==> config.mk <==
export PLATFORM = asap7
export DESIGN_NAME = instr_fetch_unit
export DESIGN_NICKNAME = d
export VERILOG_FILES = /design/src/rtl/isa_pkg.sv /design/src/rtl/instr_fetch_unit_pc_reg.sv /design/src/rtl/instr_fetch_unit.sv
export SDC_FILE = /design/constraint.sdc
export NUM_CORES = 1
export LEC_CHECK = 0
export ABC_AREA = 1
export BUFFER_PORTS_ARGS = -buffer_cell BUFx2_ASAP7_75t_R
export CAP_MARGIN = 20
export CORE_MARGIN = 1
export CORE_UTILIZATION = 45
export CORNER = BC
export DETAILED_ROUTE_END_ITERATION = 8
export PLACE_DENSITY = 0.77
export SLEW_MARGIN = 5
export SYNTH_ARGS = -nofsm -noshare
export SYNTH_HDL_FRONTEND = slang
export SYNTH_SLANG_ARGS = --single-unit
==> constraint.sdc <==
# times in ps, capacitances in fF
create_clock -name clk -period 150 [get_ports clk]
set_input_delay 15 -clock clk [delete_from_list [all_inputs] [get_ports clk]]
set_output_delay 15 -clock clk [all_outputs]
set_load 0.5 [all_outputs]
==> src/rtl/isa_pkg.sv <==
// Shared ISA definitions for the fetch path: widths, instruction field slices,
// opcode values and the fetch controller state encoding.
package isa_pkg;

  localparam int INSTR_W = 13;
  localparam int ADDR_W  = 4;

  localparam int OPC_MSB = 12;
  localparam int OPC_LSB = 6;
  localparam int RD_MSB  = 5;
  localparam int RD_LSB  = 4;
  localparam int RS_MSB  = 3;
  localparam int RS_LSB  = 2;
  localparam int RT_MSB  = 1;
  localparam int RT_LSB  = 0;

  localparam logic [6:0] OPC_ADD  = 7'b0000010;
  localparam logic [6:0] OPC_DEC  = 7'b0000110;
  localparam logic [6:0] OPC_LOAD = 7'b0010000;
  localparam logic [6:0] OPC_ADDI = 7'b1000010;
  localparam logic [6:0] OPC_BRZ  = 7'b1100000;
  localparam logic [6:0] OPC_JUMP = 7'b1110000;

  typedef enum logic [1:0] {
    FS_IDLE = 2'd0,
    FS_LOAD = 2'd1,
    FS_RUN  = 2'd2
  } fetch_state_t;

  function automatic logic [6:0] opcode_of(input logic [INSTR_W-1:0] instr);
    return instr[OPC_MSB:OPC_LSB];
  endfunction

endpackage

==> src/rtl/instr_fetch_unit_pc_reg.sv <==
// Program counter: load has priority over increment; increment wraps modulo 2**ADDR_W.
module pc_reg #(
  parameter int                ADDR_W   = isa_pkg::ADDR_W,
  parameter logic [ADDR_W-1:0] RESET_PC = '0
) (
  input  logic              clk,
  input  logic              rst_n,
  input  logic              load,
  input  logic [ADDR_W-1:0] load_val,
  input  logic              inc,
  output logic [ADDR_W-1:0] pc
);

  always_ff @(posedge clk or negedge rst_n) begin
    if (!rst_n) begin
      pc <= RESET_PC;
    end else if (load) begin
      pc <= load_val;
    end else if (inc) begin
      pc <= pc + 1'b1;
    end
  end

endmodule

==> src/rtl/instr_fetch_unit.sv <==
// Fetch stage: program-load streaming into instruction memory, then PC-driven
// fetch into the IF/ID register with stall and redirect handling.
//
//   state   | meaning
//   FS_IDLE | waiting for LOAD_EN (priority) or START
//   FS_LOAD | writing LOAD_DATA to memory at the load counter on LOAD_VALID
//   FS_RUN  | fetching; left only by reset
module instr_fetch_unit
  import isa_pkg::fetch_state_t, isa_pkg::FS_IDLE, isa_pkg::FS_LOAD, isa_pkg::FS_RUN;
#(
  parameter int                ADDR_W   = isa_pkg::ADDR_W,
  parameter int                INSTR_W  = isa_pkg::INSTR_W,
  parameter logic [ADDR_W-1:0] RESET_PC = '0
) (
  input  logic               clk,
  input  logic               rst_n,
  input  logic               start,
  input  logic               load_en,
  input  logic               load_valid,
  input  logic [INSTR_W-1:0] load_data,
  output logic               load_done,
  input  logic               stall,
  input  logic               redirect,
  input  logic [ADDR_W-1:0]  redirect_pc,
  output logic               imem_wr,
  output logic [ADDR_W-1:0]  imem_a,
  output logic [INSTR_W-1:0] imem_d,
  input  logic [INSTR_W-1:0] imem_q,
  output logic               if_valid,
  output logic [ADDR_W-1:0]  if_pc,
  output logic [INSTR_W-1:0] if_instr,
  output logic               running
);

  localparam logic [ADDR_W-1:0] LAST_ADDR = '1;

  fetch_state_t      state, state_nxt;
  logic [ADDR_W-1:0] cnt, cnt_nxt;
  logic [ADDR_W-1:0] pc, pc_load_val;
  logic              pc_load, pc_inc;
  logic              load_fin, fetch_take, fetch_kill;

  pc_reg #(.ADDR_W(ADDR_W), .RESET_PC(RESET_PC)) u_pc_reg (
    .clk      (clk),
    .rst_n    (rst_n),
    .load     (pc_load),
    .load_val (pc_load_val),
    .inc      (pc_inc),
    .pc       (pc)
  );

  always_comb begin
    state_nxt   = state;
    cnt_nxt     = cnt;
    load_fin    = 1'b0;
    pc_load     = 1'b0;
    pc_load_val = RESET_PC;
    pc_inc      = 1'b0;
    fetch_take  = 1'b0;
    fetch_kill  = 1'b0;
    imem_wr     = 1'b0;
    imem_a      = pc;
    imem_d      = '0;
    case (state)
      FS_IDLE: begin
        if (load_en) begin
          state_nxt = FS_LOAD;
          cnt_nxt   = '0;
        end else if (start) begin
          state_nxt  = FS_RUN;
          pc_load    = 1'b1;
          fetch_kill = 1'b1;
        end
      end
      FS_LOAD: begin
        imem_a  = cnt;
        imem_d  = load_data;
        imem_wr = load_valid;
        // a write to the last address ends the load, so the counter never wraps
        load_fin = !load_en || (load_valid && (cnt == LAST_ADDR));
        if (load_valid && (cnt != LAST_ADDR)) cnt_nxt = cnt + 1'b1;
        if (load_fin) state_nxt = FS_IDLE;
      end
      FS_RUN: begin
        if (redirect) begin
          pc_load     = 1'b1;
          pc_load_val = redirect_pc;
          fetch_kill  = 1'b1;
        end else if (!stall) begin
          pc_inc     = 1'b1;
          fetch_take = 1'b1;
        end
      end
      default: state_nxt = FS_IDLE;
    endcase
  end

  always_ff @(posedge clk or negedge rst_n) begin
    if (!rst_n) begin
      state     <= FS_IDLE;
      cnt       <= '0;
      load_done <= 1'b0;
      if_valid  <= 1'b0;
      if_pc     <= '0;
      if_instr  <= '0;
    end else begin
      state     <= state_nxt;
      cnt       <= cnt_nxt;
      load_done <= load_fin;
      if (fetch_kill) begin
        if_valid <= 1'b0;
      end else if (fetch_take) begin
        if_valid <= 1'b1;
        if_pc    <= pc;
        if_instr <= imem_q;
      end
    end
  end

  assign running = (state == FS_RUN);

endmodule

==> flow_results.xml, run 1 <==
<?xml version="1.0" encoding="UTF-8"?>
<metrics>
  <group name="cts">
    <metric name="clock_tree.buffer_depth" unit="">2</metric>
    <metric name="clock-root-buffer" unit="">BUFx2_ASAP7_75t_R</metric>
    <metric name="numCtsBuffers" unit="">5</metric>
    <metric name="cts_tree" unit="">done</metric>
    <metric name="cts.sink_count" unit="">29</metric>
    <metric name="htree_levels" unit="">2</metric>
    <metric name="insertion_delay" unit="ps">37</metric>
    <metric name="path_clk_slew" unit="ps">22</metric>
  </group>
  <group name="cells_and_area">
    <metric name="num-nets-final" unit="">388</metric>
    <metric name="utilization" unit="">0.761</metric>
    <metric name="top_register" unit="">if_instr</metric>
    <metric name="synthToLayoutAreaGrowth" unit="%">64.3</metric>
    <metric name="largest_register_ffs" unit="">13</metric>
    <metric name="drive_gt1_frac" unit="">0.489</metric>
    <metric name="diodes" unit="">0</metric>
    <metric name="stdcell_count" unit="">406</metric>
  </group>
  <group name="detailed_routing">
    <metric name="postRouteWirelength" unit="um">597</metric>
    <metric name="num_vias" unit="">2225</metric>
    <metric name="drtIter0Drc" unit="">29</metric>
    <metric name="detailedRoute.firstPassIterationCount" unit="">3</metric>
    <metric name="ant_nets" unit="">0</metric>
    <metric name="detail_route.drc_violations" unit="">0</metric>
    <metric name="drt-m2-wl" unit="um">194</metric>
    <metric name="vias_per_cell" unit="">5.48</metric>
    <metric name="m4_length" unit="um">64</metric>
    <metric name="wl_m3" unit="um">301</metric>
    <metric name="routedWlPerCell" unit="um">1.47</metric>
  </group>
  <group name="hold_path">
    <metric name="min-delay-path-class" unit="">input port to asynchronous set/reset pin</metric>
  </group>
  <group name="floorplanning">
    <metric name="floorplan.die.height" unit="um">9.42</metric>
    <metric name="start_util" unit="">0.463</metric>
    <metric name="core" unit="um^2">53.5</metric>
    <metric name="die-area" unit="um^2">88.8</metric>
    <metric name="floorplan.io_pins" unit="">75</metric>
    <metric name="chipWidth" unit="um">9.42</metric>
    <metric name="floorplan.rows" unit="">27</metric>
  </group>
  <group name="sta">
    <metric name="fin_worst_hold_slack" unit="ps">-0.905</metric>
    <metric name="timing.max_slew.rel_slack" unit="">0.702</metric>
    <metric name="final_critical_path_setup_slack" unit="ps">-31.7</metric>
    <metric name="clock_period_minus_worst_slack" unit="ps">182</metric>
    <metric name="rsz0062_at_grt" unit="">yes</metric>
    <metric name="final-setup-viol-count" unit="">45</metric>
    <metric name="final_min_period_over_clock_period" unit="">1.21</metric>
    <metric name="fmax" unit="GHz">5.50</metric>
    <metric name="clock-skew-final" unit="ps">2.80</metric>
    <metric name="timing.final.hold_violations" unit="">3</metric>
    <metric name="totalNegativeSetupSlack" unit="ps">-1137</metric>
    <metric name="maxSlewViolCount" unit="">0</metric>
    <metric name="worstMarginPinSlew" unit="ps">95.4</metric>
  </group>
  <group name="synthesis">
    <metric name="post_synth_inst_count" unit="">186</metric>
    <metric name="synthArstFlopShare" unit="">1.00</metric>
    <metric name="netlist.area_leader.share" unit="">0.443</metric>
    <metric name="synth_sequential_area_ratio" unit="">0.443</metric>
    <metric name="post_synthesis_adder_cell_area_fraction" unit="">0</metric>
    <metric name="synthTopCellsByCount" unit="">INVx1_ASAP7_75t_R (35), AND3x1_ASAP7_75t_R (30), DFFASRHQNx1_ASAP7_75t_R (29)</metric>
    <metric name="synth_comb_area_leader" unit="">simple AND/OR/NAND/NOR gates</metric>
    <metric name="synthTopCellsByArea" unit="">DFFASRHQNx1_ASAP7_75t_R (44%), AND3x1_ASAP7_75t_R (11%), AO21x1_ASAP7_75t_R (8.1%)</metric>
    <metric name="netlist-cell-type-count" unit="">22</metric>
    <metric name="post_synthesis_cell_area" unit="um^2">24.8</metric>
    <metric name="yosys_most_used_dff" unit="">DFFASRHQNx1_ASAP7_75t_R</metric>
    <metric name="synthesis.area_per_instance" unit="um^2">0.133</metric>
    <metric name="synthSimpleGateAreaFrac" unit="">0.267</metric>
    <metric name="synth-compound-area-share" unit="">0.164</metric>
    <metric name="ys.warnings.count" unit="">1</metric>
    <metric name="yosys.cell_count.top_type" unit="">INVx1_ASAP7_75t_R</metric>
    <metric name="cell_taking_the_most_area_after_synthesis" unit="">DFFASRHQNx1_ASAP7_75t_R</metric>
    <metric name="register_bit_total_from_synthesis" unit="">29</metric>
    <metric name="synth-xor-area-share" unit="">0.0259</metric>
  </group>
  <group name="setup_path">
    <metric name="worst-path-max-fanout" unit="">5</metric>
    <metric name="top_delay_family_on_crit_path" unit="">flip-flops</metric>
    <metric name="critPathKind" unit="">flip-flop to primary output</metric>
    <metric name="required" unit="ps">135</metric>
    <metric name="crit_path_end_kind" unit="">primary output</metric>
    <metric name="cp-start-kind" unit="">flip-flop</metric>
    <metric name="timing.critical_path.slowest_cell_delay" unit="ps">52</metric>
    <metric name="cell_with_the_largest_stage_delay_on_the_worst_path" unit="">DFFASRHQNx1_ASAP7_75t_R</metric>
    <metric name="worstPathArrival" unit="ps">167</metric>
    <metric name="crit_chain" unit="">INVx2 &gt; NOR2x2 &gt; BUFx6f &gt; NAND2x2 &gt; OA21x2 &gt; BUFx3</metric>
    <metric name="critical_path.n_buffers_inverters" unit="">3</metric>
  </group>
  <group name="power_and_ir_drop">
    <metric name="irDropWorstVdd" unit="mV">10.9</metric>
    <metric name="report.power.total" unit="mW">2.00</metric>
    <metric name="p_sw" unit="mW">0.731</metric>
    <metric name="p_clk_frac" unit="">0.123</metric>
    <metric name="power_frac_comb" unit="">0.640</metric>
    <metric name="power-per-cell-area" unit="nW/um^2">49100</metric>
    <metric name="p_seq_frac" unit="">0.237</metric>
    <metric name="leakage" unit="nW">24.1</metric>
    <metric name="cellInternalPower" unit="mW">1.27</metric>
    <metric name="power.switching_fraction" unit="">0.365</metric>
  </group>
  <group name="grt">
    <metric name="number_of_global_route_vias_before_repair" unit="">2263</metric>
    <metric name="largest_net_degree_at_the_start_of_global_routing" unit="">30</metric>
    <metric name="overall_global_routing_usage" unit="">0.0860</metric>
    <metric name="grt_overflow" unit="">0</metric>
    <metric name="global_route_wire_length_before_repair" unit="um">972</metric>
  </group>
  <group name="placement">
    <metric name="hpwl" unit="um">433</metric>
    <metric name="placed_cells" unit="">357</metric>
    <metric name="gp_congestion" unit="">0.524</metric>
    <metric name="portBuffers" unit="">74</metric>
  </group>
  <group name="outcome">
    <metric name="run_status" unit="">complete, but fails checks</metric>
    <metric name="violations_in_the_final_reports" unit="">negative hold slack, negative setup slack</metric>
  </group>
  <group name="run">
    <metric name="number_of_max_cap_violations" unit="">0</metric>
  </group>
</metrics>
==> cell usage in the layout, fill, tap and decap left out, drive strengths merged <==
master,n
AND2,1
AND3,32
AO21,23
AOI21,5
BUF,145
DFFASRHQN,29
INV,38
NAND2,12
NAND3,5
NOR2,15
NOR3,1
OA21,3
OAI21,10
TIEHI,29
XOR2,4
==> metrics by stage <==
| step | cell area [um^2] | hold WS (ps) | worst slack (ps) |
|---|---|---|---|
| 4_1_cts | 39.8 | 0.675 | -35.8 |
| 3_3_place_gp | 34.5 | 31.0 | -8.51 |
| 5_1_grt | 40.7 | 0.263 | -38.8 |
| 6_report | 40.7 | -0.905 | -31.7 |
| 2_1_floorplan | 26.1 | -1.90 | -14.4 |
| 3_5_place_dp | 34.5 | 31.0 | -12.3 |
==> power by group through the flow <==
stage               combinational (mW)  clock (mW)  sequential (mW)
CTS                               1.20       0.249            0.475
global placement                 0.960           0            0.482
global route                      1.33       0.259            0.480
detailed placement               0.969           0            0.484
floorplan                        0.591           0            0.506
finish                            1.28       0.247            0.474
==> timing repair <==
| item | in CTS | in global routing |
|---|---|---|
| setup endpoints to repair | 45 | 46 |
| setup buffers | 17 | 4 |
| hold buffers | 19 | 0 |
| resized for setup | 33 | 19 |
| pin swaps | 21 | 5 |
| cloned | 2 | 0 |
| hold endpoints to repair | 46 | 0 |
==> area by class of cell <==
type,count,area [um^2]
tap,54,1.57
fill,264,12.8
multi-input combinational,111,12.1
clock inverter,1,0.0875
inverter,37,1.71
timing repair buffer,138,12.2
clock buffer,7,0.831
sequential,29,11.0
tie,29,1.27
==> logic make-up (layout without fill, tap and decap cells) <==
group / Yosys count / count (layout)
buffers and inverters: 45 / 183
AND/OR/NAND/NOR: 66 / 66
other: 1 / 29
XOR/XNOR: 4 / 4
AO/OA/AOI/OAI: 41 / 41
flip-flops: 29 / 29
==> routing by layer <==
layer | up-vias | global-route usage | part of all wire
M1 | 889 | - | -
M2 | 1150 | 0.162 | 0.32
M3 | 137 | 0.189 | 0.50
M4 | 49 | 0.0275 | 0.11
M5 | 0 | 0.0380 | 0.062
M6 | 0 | 0 | 0
M7 | - | 0 | 0
==> worst paths after layout <==
check,startpoint,to,slack [ps],depth (start not counted)
max in group asynchronous,rst_n,cnt[1],127,2
min in group clk,redirect_pc[0],u_pc_reg.pc[0],1,4
min,rst_n,if_instr[2],-0.9,2
max,state[1],imem_a[0],-32,6
min reg2reg,if_pc[2],if_pc[2],46,2
max reg2reg,state[1],if_pc[3],-28,8
No activity file was read; power rests on OpenSTA's default activity.
==> run 2, diff against run 1 <==
--- a/config.mk
+++ b/config.mk
@@ -9,10 +9,11 @@
 export BUFFER_PORTS_ARGS = -buffer_cell BUFx2_ASAP7_75t_R
 export CAP_MARGIN = 20
 export CORE_MARGIN = 1
-export CORE_UTILIZATION = 45
+export CORE_UTILIZATION = 47
 export CORNER = BC
+export CTS_BUF_LIST = BUFx4_ASAP7_75t_R
 export DETAILED_ROUTE_END_ITERATION = 8
-export PLACE_DENSITY = 0.77
+export PLACE_DENSITY = 0.8
 export SLEW_MARGIN = 5
 export SYNTH_ARGS = -nofsm -noshare
 export SYNTH_HDL_FRONTEND = slang
==> flow_results.xml, run 2 (same netlist as run 1, synthesis figures left out) <==
<?xml version="1.0" encoding="UTF-8"?>
<metrics>
  <group name="placement">
    <metric name="gp_congestion" unit="">0.534</metric>
    <metric name="hpwl" unit="um">437</metric>
    <metric name="portBuffers" unit="">74</metric>
    <metric name="pre_cts_slack" unit="ps">-13.9</metric>
  </group>
  <group name="detailed_routing">
    <metric name="num_vias" unit="">2301</metric>
    <metric name="ant_nets" unit="">0</metric>
    <metric name="routedWlPerCell" unit="um">1.56</metric>
    <metric name="wl_m3" unit="um">308</metric>
    <metric name="vias_per_cell" unit="">5.70</metric>
    <metric name="drt-m2-wl" unit="um">211</metric>
    <metric name="m4_length" unit="um">68</metric>
    <metric name="drtIter0Drc" unit="">44</metric>
    <metric name="detail_route.drc_violations" unit="">0</metric>
    <metric name="top_layer_used_by_detailed_routing" unit="">M5</metric>
    <metric name="detailedRoute.firstPassIterationCount" unit="">3</metric>
    <metric name="postRouteWirelength" unit="um">629</metric>
  </group>
  <group name="cts">
    <metric name="clock-root-buffer" unit="">BUFx4_ASAP7_75t_R</metric>
    <metric name="path_clk_slew" unit="ps">16</metric>
    <metric name="cts_tree" unit="">done</metric>
    <metric name="numCtsBuffers" unit="">5</metric>
    <metric name="cts.sink_count" unit="">29</metric>
    <metric name="insertion_delay" unit="ps">41</metric>
    <metric name="htree_levels" unit="">2</metric>
    <metric name="clock_tree.buffer_depth" unit="">2</metric>
  </group>
  <group name="cells_and_area">
    <metric name="n_fill_cell" unit="">231</metric>
    <metric name="drive_gt1_frac" unit="">0.497</metric>
    <metric name="diodes" unit="">0</metric>
    <metric name="layout.cells.most_common_list" unit="">BUFx2_ASAP7_75t_R (79), BUFx3_ASAP7_75t_R (39), INVx1_ASAP7_75t_R (34), AND3x1_ASAP7_75t_R (30)</metric>
    <metric name="top_register" unit="">if_instr</metric>
    <metric name="num-nets-final" unit="">388</metric>
    <metric name="commonest_non_fill_non_tap_cell_in_the_layout" unit="">BUFx2_ASAP7_75t_R</metric>
    <metric name="synthToLayoutAreaGrowth" unit="%">64.1</metric>
    <metric name="largest_register_ffs" unit="">13</metric>
  </group>
  <group name="outcome">
    <metric name="violations_in_the_final_reports" unit="">negative setup slack</metric>
    <metric name="run_status" unit="">complete, but fails checks</metric>
  </group>
  <group name="grt">
    <metric name="global_route_wire_length_before_repair" unit="um">970</metric>
    <metric name="largest_net_degree_at_the_start_of_global_routing" unit="">30</metric>
    <metric name="grt_overflow" unit="">0</metric>
    <metric name="overall_global_routing_usage" unit="">0.0880</metric>
    <metric name="number_of_global_route_vias_before_repair" unit="">2150</metric>
  </group>
  <group name="sta">
    <metric name="timing.final.hold_violations" unit="">0</metric>
    <metric name="final-setup-viol-count" unit="">45</metric>
    <metric name="timing.max_slew.rel_slack" unit="">0.699</metric>
    <metric name="totalNegativeSetupSlack" unit="ps">-997</metric>
    <metric name="final_min_period_over_clock_period" unit="">1.24</metric>
    <metric name="clock-skew-final" unit="ps">2.18</metric>
    <metric name="maxSlewViolCount" unit="">0</metric>
    <metric name="final_critical_path_setup_slack" unit="ps">-35.9</metric>
    <metric name="fmax" unit="GHz">5.38</metric>
    <metric name="rsz0062_at_grt" unit="">yes</metric>
    <metric name="clock_period_minus_worst_slack" unit="ps">186</metric>
    <metric name="worstMarginPinSlew" unit="ps">96.5</metric>
  </group>
  <group name="floorplanning">
    <metric name="floorplan.die.height" unit="um">9.26</metric>
    <metric name="start_util" unit="">0.488</metric>
    <metric name="floorplan.rows" unit="">26</metric>
    <metric name="chipWidth" unit="um">9.26</metric>
    <metric name="core" unit="um^2">50.8</metric>
    <metric name="floorplan.io_pins" unit="">75</metric>
    <metric name="die-area" unit="um^2">85.8</metric>
  </group>
  <group name="run">
    <metric name="number_of_max_cap_violations" unit="">0</metric>
  </group>
  <group name="hold_path">
    <metric name="min-delay-path-class" unit="">input port to flip-flop</metric>
  </group>
  <group name="setup_path">
    <metric name="worst-path-max-fanout" unit="">7</metric>
    <metric name="worstPathArrival" unit="ps">171</metric>
    <metric name="crit_path_end_kind" unit="">primary output</metric>
    <metric name="required" unit="ps">135</metric>
    <metric name="cp-start-kind" unit="">flip-flop</metric>
    <metric name="critPathKind" unit="">flip-flop to primary output</metric>
  </group>
  <group name="power_and_ir_drop">
    <metric name="power-per-cell-area" unit="nW/um^2">48200</metric>
    <metric name="irDropWorstVdd" unit="mV">11.7</metric>
    <metric name="leakage" unit="nW">23.8</metric>
  </group>
</metrics>
## run 2: changes by cell type in the layout (fill, tap and decap cells not counted), sizes merged
cell and change:
BUF -2, INV +2
## run 2: final timing paths
| check | from | to | slack (ps) | depth (start not counted) |
|---|---|---|---|---|
| min in group asynchronous | rst_n | cnt[1] | 8 | 3 |
| min | redirect | u_pc_reg.pc[3] | 3 | 4 |
| max in group asynchronous | rst_n | cnt[3] | 95 | 4 |
| min reg2reg | if_instr[11] | if_instr[11] | 47 | 2 |
| max | state[0] | imem_a[2] | -36 | 6 |
| max reg2reg | state[1] | if_valid | -28 | 8 |
## run 2: area by class of cell
class / instances / area [um^2] / share of cell area
multi-input combinational: 111 / 12.3 / 0.302
timing repair buffer: 138 / 12.2 / 0.300
sequential: 29 / 11.0 / 0.270
clock buffer: 5 / 0.510 / 0.0125
tie: 29 / 1.27 / 0.0312
clock inverter: 3 / 0.204 / 0.00502
tap: 52 / 1.52 / 0.0373
inverter: 37 / 1.69 / 0.0416
## run 2: layer usage
layer  GRT usage  up-vias
M5        0.0434        0
M3         0.175      157
M1             -      888
M4        0.0312       46
M6             0        0
M2         0.182     1210
M7             0        -
## run 2: worst max-delay path, cell delays in order (launching register included)
cell,delay (ps)
DFFASRHQNx1_ASAP7_75t_R,44
BUFx3_ASAP7_75t_R,18
NOR2x2_ASAP7_75t_R,14
BUFx3_ASAP7_75t_R,18
NOR2x1_ASAP7_75t_R,7
AO21x1_ASAP7_75t_R,17
BUFx3_ASAP7_75t_R,12
## run 2: metrics by stage
step | power [mW] | cells | hold slack (ps) | utilization | cell area (um^2)
CTS | 1.91 | 404 | 3.77 | 0.789 | 40.1
detailed placement | 1.49 | 358 | 31.2 | 0.686 | 34.9
global placement | 1.47 | 358 | 31.2 | 0.686 | 34.9
global route | 2.02 | 404 | 3.50 | 0.801 | 40.7
finish | 1.96 | 404 | 3.26 | 0.801 | 40.7
floorplan | 1.10 | 214 | -1.90 | - | 26.1
## run 2: timing repair
item	in CTS	in global routing
hold endpoints to repair	49	0
cloned	3	0
setup buffers	11	0
setup endpoints to repair	45	45
hold buffers	24	0
resized for setup	49	7
pin swaps	14	4
## run 2: where the power goes
group | internal, mW | switching (mW)
Sequential | 0.426 | 0.0501
Clock | 0.0886 | 0.111
Combinational | 0.701 | 0.582
Total | 1.22 | 0.743
==> run 3, diff against run 2 <==
--- a/config.mk
+++ b/config.mk
@@ -13,7 +13,8 @@
 export CORNER = BC
 export CTS_BUF_LIST = BUFx4_ASAP7_75t_R
 export DETAILED_ROUTE_END_ITERATION = 8
-export PLACE_DENSITY = 0.8
+export GPL_TIMING_DRIVEN = 0
+export PLACE_DENSITY = 0.82
 export SLEW_MARGIN = 5
 export SYNTH_ARGS = -nofsm -noshare
 export SYNTH_HDL_FRONTEND = slang
==> flow_results.xml, run 3 (same netlist as run 1, synthesis figures left out) <==
<?xml version="1.0" encoding="UTF-8"?>
<metrics>
  <group name="outcome">
    <metric name="run_status" unit="">complete, but fails checks</metric>
    <metric name="violations_in_the_final_reports" unit="">negative setup slack</metric>
  </group>
  <group name="cells_and_area">
    <metric name="commonest_non_fill_non_tap_cell_in_the_layout" unit="">BUFx2_ASAP7_75t_R</metric>
    <metric name="top_register" unit="">if_instr</metric>
    <metric name="n_fill_cell" unit="">220</metric>
    <metric name="synthToLayoutAreaGrowth" unit="%">59.0</metric>
    <metric name="layout.cells.most_common_list" unit="">BUFx2_ASAP7_75t_R (90), INVx1_ASAP7_75t_R (34), AND3x1_ASAP7_75t_R (30), DFFASRHQNx1_ASAP7_75t_R (29), TIEHIx1_ASAP7_75t_R (29)</metric>
    <metric name="drive_gt1_frac" unit="">0.463</metric>
    <metric name="diodes" unit="">0</metric>
    <metric name="stdcell_area" unit="um^2">39.4</metric>
    <metric name="largest_register_ffs" unit="">13</metric>
    <metric name="num-nets-final" unit="">384</metric>
    <metric name="stdcell_count" unit="">400</metric>
  </group>
  <group name="cts">
    <metric name="clock-root-buffer" unit="">BUFx4_ASAP7_75t_R</metric>
    <metric name="htree_levels" unit="">2</metric>
    <metric name="insertion_delay" unit="ps">40</metric>
    <metric name="clock_tree.buffer_depth" unit="">2</metric>
    <metric name="cts_tree" unit="">done</metric>
    <metric name="cts.sink_count" unit="">29</metric>
    <metric name="path_clk_slew" unit="ps">15</metric>
    <metric name="numCtsBuffers" unit="">5</metric>
  </group>
  <group name="floorplanning">
    <metric name="die-area" unit="um^2">85.8</metric>
    <metric name="floorplan.rows" unit="">26</metric>
    <metric name="floorplan.die.height" unit="um">9.26</metric>
    <metric name="floorplan.io_pins" unit="">75</metric>
    <metric name="start_util" unit="">0.488</metric>
    <metric name="chipWidth" unit="um">9.26</metric>
    <metric name="core" unit="um^2">50.8</metric>
  </group>
  <group name="sta">
    <metric name="final_min_period_over_clock_period" unit="">1.25</metric>
    <metric name="final-setup-viol-count" unit="">45</metric>
    <metric name="fmax" unit="GHz">5.35</metric>
    <metric name="clock-skew-final" unit="ps">2.29</metric>
    <metric name="final_critical_path_setup_slack" unit="ps">-36.8</metric>
    <metric name="worstMarginPinSlew" unit="ps">92.6</metric>
    <metric name="maxSlewViolCount" unit="">0</metric>
    <metric name="timing.final.hold_violations" unit="">0</metric>
    <metric name="timing.max_slew.rel_slack" unit="">0.711</metric>
    <metric name="clock_period_minus_worst_slack" unit="ps">187</metric>
    <metric name="rsz0062_at_grt" unit="">yes</metric>
  </group>
  <group name="detailed_routing">
    <metric name="postRouteWirelength" unit="um">602</metric>
    <metric name="num_vias" unit="">2269</metric>
    <metric name="vias_per_cell" unit="">5.67</metric>
    <metric name="detail_route.drc_violations" unit="">0</metric>
    <metric name="ant_nets" unit="">0</metric>
    <metric name="routedWlPerCell" unit="um">1.51</metric>
    <metric name="drtIter0Drc" unit="">40</metric>
    <metric name="detailedRoute.firstPassIterationCount" unit="">3</metric>
  </group>
  <group name="grt">
    <metric name="grt_overflow" unit="">0</metric>
    <metric name="largest_net_degree_at_the_start_of_global_routing" unit="">30</metric>
    <metric name="number_of_global_route_vias_before_repair" unit="">2195</metric>
    <metric name="global_route_wire_length_before_repair" unit="um">963</metric>
    <metric name="overall_global_routing_usage" unit="">0.0863</metric>
  </group>
  <group name="setup_path">
    <metric name="crit_path_end_kind" unit="">primary output</metric>
    <metric name="critPathKind" unit="">flip-flop to primary output</metric>
    <metric name="cp-startpoint" unit="">state[1]</metric>
    <metric name="r2r-start" unit="">state[1]</metric>
    <metric name="required" unit="ps">135</metric>
    <metric name="worst-path-max-fanout" unit="">5</metric>
    <metric name="path_depth_of_the_worst_reg2reg_path" unit="">8</metric>
    <metric name="worstPathArrival" unit="ps">172</metric>
    <metric name="critical_path.reg2reg.endpoint" unit="">u_pc_reg.pc[2]</metric>
    <metric name="timing.reg2reg.setup_slack" unit="ps">-26</metric>
    <metric name="cp-start-kind" unit="">flip-flop</metric>
  </group>
  <group name="hold_path">
    <metric name="min-delay-path-class" unit="">input port to asynchronous set/reset pin</metric>
  </group>
  <group name="placement">
    <metric name="placed_cells" unit="">340</metric>
    <metric name="portBuffers" unit="">74</metric>
    <metric name="gp_congestion" unit="">0.537</metric>
    <metric name="hpwl" unit="um">404</metric>
    <metric name="placed_area" unit="um^2">33.0</metric>
  </group>
  <group name="power_and_ir_drop">
    <metric name="report.power.total" unit="mW">1.88</metric>
    <metric name="irDropWorstVdd" unit="mV">9.68</metric>
    <metric name="power-per-cell-area" unit="nW/um^2">47600</metric>
    <metric name="leakage" unit="nW">22.6</metric>
  </group>
  <group name="run">
    <metric name="number_of_max_cap_violations" unit="">0</metric>
  </group>
</metrics>
-- run 3: worst max-delay path, stage by stage (launching register included) --
cell	delay (ps)
DFFASRHQNx1_ASAP7_75t_R	43
BUFx6f_ASAP7_75t_R	16
INVx4_ASAP7_75t_R	6
NOR2x2_ASAP7_75t_R	10
BUFx6f_ASAP7_75t_R	16
NOR2x1_ASAP7_75t_R	7
AO21x1_ASAP7_75t_R	18
BUFx3_ASAP7_75t_R	13
-- run 3: final cells by class --
cell class / instances / area (um^2) / share of cell area
multi-input combinational: 111 / 11.5 / 0.292
clock buffer: 6 / 0.612 / 0.0155
tie: 29 / 1.27 / 0.0322
clock inverter: 2 / 0.131 / 0.00333
sequential: 29 / 11.0 / 0.279
buffer: 8 / 1.21 / 0.0307
tap: 52 / 1.52 / 0.0384
inverter: 37 / 1.72 / 0.0436
timing repair buffer: 126 / 10.5 / 0.266
-- run 3: power by group --
part | internal (mW) | total (mW) | switching [mW] | leakage [nW]
clock | 0.101 | 0.206 | 0.105 | 0.538
sequential | 0.427 | 0.497 | 0.0706 | 3.18
combinational | 0.657 | 1.17 | 0.518 | 18.9
-- run 3: repair_timing --
action | 4_1_cts | 5_1_grt
hold endpoints to repair | 49 | 0
hold buffers | 22 | 0
gates resized for setup | 34 | 5
setup buffers | 23 | 2
gates cloned | 5 | 0
pin swaps | 14 | 3
endpoints found under the setup margin | 45 | 45
-- run 3: worst max path at each step --
stage,end,slack (ps),cells after the start
floorplan,u_pc_reg.pc[1],-14,6
global placement,u_pc_reg.pc[2],-27,6
detailed placement,u_pc_reg.pc[3],-30,6
CTS,imem_a[3],-35,7
global route,imem_a[2],-41,7
finish,imem_a[1],-37,7
-- run 3: through the flow --
stage / TNS, ps / worst slack [ps] / util / hold slack (ps)
2_1_floorplan: -321 / -14.4 / - / -1.90
3_3_place_gp: -687 / -27.2 / 0.649 / 31.2
3_5_place_dp: -725 / -29.5 / 0.649 / 31.4
4_1_cts: -930 / -34.8 / 0.768 / 0.643
5_1_grt: -1240 / -40.6 / 0.776 / 2.42
6_report: -1065 / -36.8 / 0.776 / 0.246
-- run 3: routing by layer --
metal	vias to the layer above	GRT usage	wire length, um
M1	883	-	-
M2	1167	0.168	196
M3	168	0.177	292
M4	51	0.0288	67
M5	0	0.0493	46
M6	0	0	0
M7	-	0	0
